<file path="src/rtl/axil_cmd_seq.sv">
// axil_cmd_seq: single-outstanding AXI4-Lite master turning one-word read/write commands into AXI transactions.
// Latency: accept -> rsp_valid in 3 cycles with a zero-wait slave (5 for writes when READBACK_VERIFY_EN is defined).
// Backpressure: cmd_ready only while idle, rsp_valid is a pulse with no backpressure; TIMEOUT abandons a dead slave.
module axil_cmd_seq #(
    parameter int ADDR_WIDTH = 8,
    parameter int TIMEOUT    = 1023
) (
    input  logic                  aclk,
    input  logic                  areset,
    input  logic                  cmd_valid,
    output logic                  cmd_ready,
    input  logic                  cmd_we,
    input  logic [ADDR_WIDTH-1:0] cmd_addr,
    input  logic [31:0]           cmd_wdata,
    output logic                  rsp_valid,
    output logic [31:0]           rsp_rdata,
    output logic                  rsp_err,
    output logic                  awvalid,
    input  logic                  awready,
    output logic [ADDR_WIDTH-1:0] awaddr,
    output logic                  wvalid,
    input  logic                  wready,
    output logic [31:0]           wdata,
    output logic [3:0]            wstrb,
    input  logic                  bvalid,
    output logic                  bready,
    input  logic [1:0]            bresp,
    output logic                  arvalid,
    input  logic                  arready,
    output logic [ADDR_WIDTH-1:0] araddr,
    input  logic                  rvalid,
    output logic                  rready,
    input  logic [31:0]           rdata,
    input  logic [1:0]            rresp
);

    localparam logic [2:0] S_IDLE  = 3'd0;
    localparam logic [2:0] S_WADDR = 3'd1;
    localparam logic [2:0] S_WRESP = 3'd2;
    localparam logic [2:0] S_RADDR = 3'd3;
    localparam logic [2:0] S_RRESP = 3'd4;
    localparam logic [2:0] S_RSP   = 3'd5;

    // Counter wide enough to hold TIMEOUT; it saturates one below so it never wraps.
    localparam int              CNT_W    = (TIMEOUT < 2) ? 1 : $clog2(TIMEOUT + 1);
    localparam bit              TMO_EN   = (TIMEOUT != 0);
    localparam logic [CNT_W-1:0] TMO_LAST = TMO_EN ? CNT_W'(TIMEOUT - 1) : '0;

    logic [2:0]            state;
    logic [2:0]            state_adv;
    logic [2:0]            state_nxt;
    logic [ADDR_WIDTH-1:0] addr_q;
    logic [31:0]           wdata_q;
    logic                  awvalid_q;
    logic                  wvalid_q;
    logic                  arvalid_q;
    logic [31:0]           rsp_rdata_q;
    logic                  rsp_err_q;
    logic [CNT_W-1:0]      tmo_cnt;
`ifdef READBACK_VERIFY_EN
    logic                  we_q;
`endif

    logic accept;
    logic busy;
    logic aw_hs;
    logic w_hs;
    logic b_hs;
    logic ar_hs;
    logic r_hs;
    logic tmo_fire;

    assign cmd_ready = (state == S_IDLE);
    assign rsp_valid = (state == S_RSP);
    assign rsp_rdata = rsp_rdata_q;
    assign rsp_err   = rsp_err_q;
    assign awvalid   = awvalid_q;
    assign wvalid    = wvalid_q;
    assign arvalid   = arvalid_q;
    assign awaddr    = addr_q;
    assign araddr    = addr_q;
    assign wdata     = wdata_q;
    assign wstrb     = 4'hF;
    assign bready    = (state == S_WRESP);
    assign rready    = (state == S_RRESP);

    assign accept = cmd_valid && cmd_ready;
    assign busy   = (state == S_WADDR) || (state == S_WRESP) ||
                    (state == S_RADDR) || (state == S_RRESP);
    assign aw_hs  = awvalid_q && awready;
    assign w_hs   = wvalid_q && wready;
    assign b_hs   = bvalid && bready;
    assign ar_hs  = arvalid_q && arready;
    assign r_hs   = rvalid && rready;

    // Normal protocol progression; a handshake that moves the FSM beats a coincident timeout.
    always_comb begin
        state_adv = state;
        unique case (state)
            S_IDLE:  if (accept) state_adv = cmd_we ? S_WADDR : S_RADDR;
            S_WADDR: if ((!awvalid_q || aw_hs) && (!wvalid_q || w_hs)) state_adv = S_WRESP;
`ifdef READBACK_VERIFY_EN
            S_WRESP: if (b_hs) state_adv = (bresp == 2'b00) ? S_RADDR : S_RSP;
`else
            S_WRESP: if (b_hs) state_adv = S_RSP;
`endif
            S_RADDR: if (ar_hs) state_adv = S_RRESP;
            S_RRESP: if (r_hs) state_adv = S_RSP;
            S_RSP:   state_adv = S_IDLE;
            default: state_adv = S_IDLE;
        endcase
    end

    assign tmo_fire  = TMO_EN && busy && (tmo_cnt >= TMO_LAST) && (state_adv == state);
    assign state_nxt = tmo_fire ? S_RSP : state_adv;

    // FSM state register.
    always_ff @(posedge aclk or posedge areset) begin
        if (areset) begin
            state <= S_IDLE;
        end else begin
            state <= state_nxt;
        end
    end

    // AXI valids: raised on accept (or readback issue), dropped on own handshake or on timeout.
    always_ff @(posedge aclk or posedge areset) begin
        if (areset) begin
            awvalid_q <= 1'b0;
            wvalid_q  <= 1'b0;
            arvalid_q <= 1'b0;
        end else if (accept) begin
            awvalid_q <= cmd_we;
            wvalid_q  <= cmd_we;
            arvalid_q <= !cmd_we;
        end else if (tmo_fire) begin
            awvalid_q <= 1'b0;
            wvalid_q  <= 1'b0;
            arvalid_q <= 1'b0;
        end else begin
            if (aw_hs) awvalid_q <= 1'b0;
            if (w_hs)  wvalid_q  <= 1'b0;
            if (ar_hs) arvalid_q <= 1'b0;
`ifdef READBACK_VERIFY_EN
            if (b_hs && (bresp == 2'b00)) arvalid_q <= 1'b1;
`endif
        end
    end

    // Command latches and response data/status.
    always_ff @(posedge aclk or posedge areset) begin
        if (areset) begin
            addr_q      <= '0;
            wdata_q     <= '0;
            rsp_rdata_q <= '0;
            rsp_err_q   <= 1'b0;
`ifdef READBACK_VERIFY_EN
            we_q        <= 1'b0;
`endif
        end else if (accept) begin
            addr_q      <= cmd_addr;
            wdata_q     <= cmd_wdata;
            rsp_rdata_q <= '0;
            rsp_err_q   <= 1'b0;
`ifdef READBACK_VERIFY_EN
            we_q        <= cmd_we;
`endif
        end else if (tmo_fire) begin
            rsp_rdata_q <= '0;
            rsp_err_q   <= 1'b1;
        end else begin
            if (b_hs) rsp_err_q <= (bresp != 2'b00);
            if (r_hs) begin
                rsp_rdata_q <= rdata;
`ifdef READBACK_VERIFY_EN
                rsp_err_q   <= (rresp != 2'b00) || (we_q && (rdata != wdata_q));
`else
                rsp_err_q   <= (rresp != 2'b00);
`endif
            end
        end
    end

    // Cycles since accept; spans the whole transaction including any readback.
    always_ff @(posedge aclk or posedge areset) begin
        if (areset) begin
            tmo_cnt <= '0;
        end else if (accept) begin
            tmo_cnt <= '0;
        end else if (busy && (tmo_cnt < TMO_LAST)) begin
            tmo_cnt <= tmo_cnt + CNT_W'(1);
        end
    end

endmodule

</file>
<file path="config.mk">
export PLATFORM = ihp-sg13g2
export DESIGN_NAME = axil_cmd_seq
export DESIGN_NICKNAME = d
export VERILOG_FILES = /design/src/rtl/axil_cmd_seq.sv
export SDC_FILE = /design/constraint.sdc
export NUM_CORES = 1
export LEC_CHECK = 0
export ABC_AREA = 1
export BUFFER_PORTS_ARGS = -buffer_cell sg13g2_buf_4
export CAP_MARGIN = 20
export CELL_PAD_IN_SITES_DETAIL_PLACEMENT = 0
export CELL_PAD_IN_SITES_GLOBAL_PLACEMENT = 1
export CORE_UTILIZATION = 35
export CTS_CLUSTER_DIAMETER = 50
export CTS_CLUSTER_SIZE = 6
export DETAILED_ROUTE_END_ITERATION = 10
export PLACE_DENSITY_LB_ADDON = 0.1
export SYNTH_ARGS = -nofsm -noshare
export SYNTH_HDL_FRONTEND = slang
export SYNTH_SLANG_ARGS = --single-unit
</file>
<file path="constraint.sdc">
create_clock -name aclk -period 4.5 [get_ports aclk]
set_input_delay 0.225 -clock aclk [delete_from_list [all_inputs] [get_ports aclk]]
set_output_delay 0.225 -clock aclk [all_outputs]
set_load 0.1 [all_outputs]
</file>
==> key figures, run 1 <==
Outcome
  • Status: finished, violations left
  • Failing checks: fanout limit

Clock tree
  • Setup repair bufs after CTS: 0
  • CTS tree: done
  • CTS resizes: 0
  • Clk Latency, worst-skew pair: ~0.30 ns
  • CTS sink count: approximately 90
  • CTS H-Tree Depth: 4
  • Root Buffer Master: buf_8
  • Reg clk slew, reported paths: ~0.030 ns
  • Hold buffer count at CTS: 0
  • Total CTS buffers: 17
  • CTS max path bufs: 2

Logic synthesis
  • Synth Cell Area: ~7000 µm²
  • Area leader, netlist: dfrbpq_1
  • Area contributors post-synth: dfrbpq_1 64%, mux2_1 11%, nand2_1 5.3%
  • Cells after synthesis: roughly 350
  • Seq/Total Area, Yosys: 63.83%
  • Synth top area share: between 60% and 70%
  • Yosys Warn Count: 1
  • Mapped Avg Cell Area: roughly 19 µm²
  • Post-synth top flop: dfrbpq_1
  • Distinct cells, synth: 24
  • #FFs+latches synth: 89

Routing
  • Metal4 routed WL: about 13 µm
  • Metal3 routed WL: between 7 and 8 mm
  • Antenna Nets Post-Route: 0
  • Metal2 wire length: around 7.6 mm
  • Vias per cell: 5.142
  • Vias post-DR: 2,864
  • DR iter-0 viols: ~120
  • Final WL: 15.21 mm
  • DRT Pass-1 Iters: 4
  • Routed wire per std cell: around 27 µm
  • DRC: 0

STA
  • Final-report hold violation count: 0
  • Slew Limit Fails: 0
  • Period Utilization, post-route: a little over two fifths
  • Unrepaired setup endpoints after global routing: false
  • Slew margin rel.: 88.43%
  • Final setup viols: 0
  • Hold_ws: around 0.086 ns
  • Max-fanout violation count: 1
  • Clock skew: ~0.013 ns
  • Min cycle time layout: 1.934 ns
  • Setup slack after layout: approximately 2.6 ns
  • Final setup TNS: 0 ns
  • Slew @ Worst Pin: 0.2902 ns
  • Max Freq: about 520 MHz

Final layout
  • Post-layout nets: 637
  • Final Util: between 50 and 60%
  • Commonest cells after routing, fill and taps aside: 172 x buf_4, 89 x dfrbpq_1, 57 x inv_1
  • Post-route cell area: slightly above 10,000 µm²
  • Reg area: between 4000 and 5000 µm²
  • Area taken by multi-input logic gates: ~2000 µm²
  • Share of layout cells above drive strength 1: 34.83%
  • Ant diodes: 0
  • Non-filler cells, final: ~560
  • Most common cell after layout, fill and taps aside: buf_4
  • Fill cell count: ~1,000
  • Area delta synth->final: 48.79%

GRT
  • First-pass GRT wire length: about 23 mm
  • Vias in the first global route: 3,242
  • Initial antenna violation count: 0
  • GR Util All Layers: between 6 and 7%
  • Total gr overflow: 0
  • Largest net degree at the start of global routing: 17

Floorplan
  • Chip width: around 170 µm
  • Num tapcells: 0
  • Die area: around 31,000 µm²
  • Initial Utilization: 36.06%
  • Die height: between 150 and 200 µm
  • Number of I/O pins: 177
  • Std cell rows: 36
  • Placeable Area: between 15,000 and 20,000 µm²

Place
  • Placement Cell Area: between 9000 and 10,000 µm²
  • RD Place Congestion: about 0.56
  • Number of port buffers: 172
  • Post-DP HPWL: about 13 mm
  • Place WS: roughly 2.5 ns
  • Placed cell count: roughly 530

Setup path
  • Critical Path Max Stage Delay: about 0.26 ns
  • Crit path max-delay cell type: nor2b_1
  • Crit path max fanout: 8
  • Most used cell, CP: buf_1
  • Critical path buffers and inverters: 4
  • Largest delay share family, worst path: simple AND/OR/NAND/NOR gates
  • CP cell instances: nor2_2 -> nand2_1 -> nor2b_1 -> nor2_2 -> nand3_1 -> nand2_1 -> nand2_2 -> nand2_2 -> buf_1 -> buf_1 -> buf_1 -> buf_1 -> o21ai_1
  • Req. time, crit path: approximately 4.7 ns
  • CP startpoint kind: flop
  • WP data arrival: ~2.1 ns
  • Kind of critical path: reg -> reg
  • Crit end category: flop

Worst hold path
  • Worst hold path type: in -> reg

Power and ir drop
  • Maximum VDD drop: 5581 µV
  • LEAKAGE: between 600 and 700 nW
  • PD cells: between 400 and 500 nW/µm²
  • Tot Pwr: around 4.7 mW

Flow run
  • Max-capacitance violation count: 0
## logic make-up after synthesis
logic type / count (synthesis) / share of synthesized area, %
simple gates: 100 / 11.98
buf+inv: 74 / 6.667
xor+xnor: 2 / 0.4250
mux: 40 / 10.62
other cells: 1 / 0.1062
compound gates: 47 / 6.374
flops: 89 / 63.83
## cell type report
cell class,instances,area share [%]
multi-input combinational,189,19.76
sequential,89,42.90
inverter,50,2.678
clock buffer,17,7.372
clock inverter,7,0.3749
timing repair buffer,201,26.63
tie,4,0.2856
## registers in the layout, summed over array words and instances (netlist names)
signal	flops
awvalid	1
wdata	32
wvalid	1
tmo_cnt	10
state	3
rsp_rdata	32
rsp_err	1
arvalid	1
araddr	8
## worst paths after layout
kind                                          start                   endpoint  slack [ns]  cells after the start
max reg2reg                      state[1]$_DFF_PP0_  rsp_rdata[29]$_DFFE_PP0P_        2.57                     13
min                                       rdata[20]  rsp_rdata[20]$_DFFE_PP0P_        0.09                      3
min reg2reg                rsp_rdata[7]$_DFFE_PP0P_   rsp_rdata[7]$_DFFE_PP0P_        0.30                      2
max                              state[1]$_DFF_PP0_  rsp_rdata[29]$_DFFE_PP0P_        2.57                     13
min in group asynchronous                    areset      araddr[5]$_DFFE_PP0P_        0.26                      2
max in group asynchronous                    areset   rsp_rdata[8]$_DFFE_PP0P_        3.32                      6
## synthesized netlist by cell type (3+ instances only)
master,count
dfrbpq_1,89
inv_1,50
nand2_1,50
mux2_1,40
o21ai_1,38
buf_1,19
nor2_1,15
nand3_1,9
a21oi_1,6
nor3_1,6
buf_2,5
and2_1,4
nand4_1,4
nor2b_1,3
## layer usage
metal / vias to the layer above / global-route usage [%] / part of all wire (%)
Metal1: 1600 / - / -
Metal2: 1256 / 16.26 / 50
Metal3: 8 / 12.03 / 50
Metal4: 0 / 0 / 0.085
Metal5: - / 0 / 0
## report_power, final
part / switching, mW / internal, mW
logic: 1.61 / 0.623
registers: 0.140 / 1.57
clock network: 0.241 / 0.536
total: 1.99 / 2.73
## worst min-delay path: stages
cell     delay, ns
buf_4         0.06
nand2_1       0.03
o21ai_1       0.04
No activity file was read; power rests on OpenSTA's default activity.
==> inputs of run 2 (changes only) <==
==> constraint.sdc (replaced) <==
create_clock -name aclk -period 2 [get_ports aclk]
set_input_delay 0.1 -clock aclk [delete_from_list [all_inputs] [get_ports aclk]]
set_output_delay 0.1 -clock aclk [all_outputs]
set_load 0.1 [all_outputs]
==> key figures, run 2 (synthesis gave the netlist of run 1 again) <==
Outcome
  • Status: finished, violations left
  • Failing checks: fanout limit

Floorplan
  • Num tapcells: 0
  • Die area: just over 30,000 µm²
  • Chip width: between 150 and 200 µm
  • Std cell rows: 36
  • Placeable Area: around 19,000 µm²
  • Number of I/O pins: roughly 180
  • Initial Utilization: a little over a third
  • Die height: about 170 µm

Setup path
  • Kind of critical path: reg -> reg
  • CP startpoint kind: flop
  • WP data arrival: roughly 1.7 ns
  • Crit end category: flop
  • Req. time, crit path: about 2.2 ns
  • Crit path max fanout: 8

GRT
  • Initial antenna violation count: 0
  • Largest net degree at the start of global routing: 17
  • GR Util All Layers: 7.693%
  • Vias in the first global route: approximately 3,600
  • Total gr overflow: 0
  • First-pass GRT wire length: 25.99 mm

STA
  • Period Utilization, post-route: about three quarters
  • Max-fanout violation count: 1
  • Setup slack after layout: a little under 0.5 ns
  • Final setup viols: 0
  • Max Freq: about 660 MHz
  • Slew margin rel.: between 80% and 90%
  • Slew Limit Fails: 0
  • Unrepaired setup endpoints after global routing: false
  • Slew @ Worst Pin: 0.2833 ns
  • Min cycle time layout: 1.513 ns
  • Clock skew: roughly 0.0035 ns
  • Final setup TNS: 0 ns
  • Hold_ws: 0.009744 ns
  • Final-report hold violation count: 0

Power and ir drop
  • Maximum VDD drop: 6519 µV
  • PD cells: 944.6 nW/µm²
  • LEAKAGE: roughly 590 nW

Clock tree
  • Reg clk slew, reported paths: about 0.03 ns
  • CTS sink count: 89
  • Hold buffer count at CTS: around 70
  • Total CTS buffers: 17
  • CTS H-Tree Depth: 4
  • Setup repair bufs after CTS: 0
  • Root Buffer Master: buf_8
  • CTS resizes: 0
  • CTS max path bufs: 2
  • Clk Latency, worst-skew pair: 0.29 ns
  • CTS tree: done

Final layout
  • Share of layout cells above drive strength 1: a little under a third
  • Area delta synth->final: 66.43%
  • Commonest cells after routing, fill and taps aside: 172 x buf_4, 89 x dfrbpq_1, 72 x dlygate4sd3_1
  • Post-layout nets: roughly 710
  • Most common cell after layout, fill and taps aside: buf_4
  • Ant diodes: 0
  • Non-filler cells, final: about 630

Routing
  • DRT Pass-1 Iters: 4
  • DRC: 0
  • Antenna Nets Post-Route: 0
  • Final WL: between 15 and 20 mm
  • DR iter-0 viols: roughly 110
  • Routed wire per std cell: 26.53 µm
  • Vias post-DR: ~3,200
  • Vias per cell: ~5

Place
  • Place WS: around 0.44 ns
  • Placed cell count: 537
  • Post-DP HPWL: approximately 13 mm
  • Number of port buffers: 172
  • RD Place Congestion: around 0.55

Worst hold path
  • Worst hold path type: in -> reg

Flow run
  • Max-capacitance violation count: 0
run 2: cell types whose count changed in the layout (fill, tap and decap cells not counted):
cell,before,now
dlygate4sd3_1,0,72
buf_1,29,33
run 2: critical path, cell delays in order (launching register included):
cell and delay, ns:
dfrbpq_1 0.23, nor2_2 0.09, inv_1 0.06, nor3_2 0.24
nor2_2 0.13, nand3_1 0.07, nand2_1 0.07, nand2_2 0.09
nand2_2 0.12, buf_1 0.17, o21ai_1 0.11
run 2: through the flow:
step                util, %  area [µm²]  power (mW)
floorplan                 -        6853       7.531
CTS                   60.02       11370       10.80
global placement      49.66        9406       8.923
global route          60.02       11370       11.13
detailed placement    49.66        9406       8.930
finish                60.02       11370       10.74
run 2: cell type report:
class | count | area, µm²
clock buffer | 17 | 749.3
clock inverter | 7 | 38.10
fill | 931 | 7573
inverter | 50 | 272.2
multi-input combinational | 189 | 2009
sequential | 89 | 4360
tie | 4 | 29.03
timing repair buffer | 277 | 3912
run 2: power by group:
part	total [mW]	switching, mW	internal [mW]
clock	1.75	0.545	1.21
combinational	5.12	3.65	1.48
sequential	3.86	0.332	3.53
run 2: worst paths after layout:
path                       cells past startpoint                         to                    from  slack (ns)
hold reg to reg                                2     tmo_cnt[9]$_DFFE_PP0P_  tmo_cnt[9]$_DFFE_PP0P_        0.29
hold / removal                                 2      wdata[30]$_DFFE_PP0P_           cmd_wdata[30]        0.01
min in group asynchronous                      2      araddr[6]$_DFFE_PP0P_                  areset        0.16
max in group asynchronous                      4      wdata[20]$_DFFE_PP0P_                  areset        1.31
setup reg to reg                              10  rsp_rdata[27]$_DFFE_PP0P_      state[1]$_DFF_PP0_        0.49
setup / recovery                              10  rsp_rdata[27]$_DFFE_PP0P_      state[1]$_DFF_PP0_        0.49
run 2: metal layers:
| layer | GRT usage, % | wire length [µm] |
|---|---|---|
| Metal2 | 18.69 | 8655 |
| Metal3 | 12.72 | 8054 |
| Metal4 | 0 | 80 |
| Metal5 | 0 | 0 |
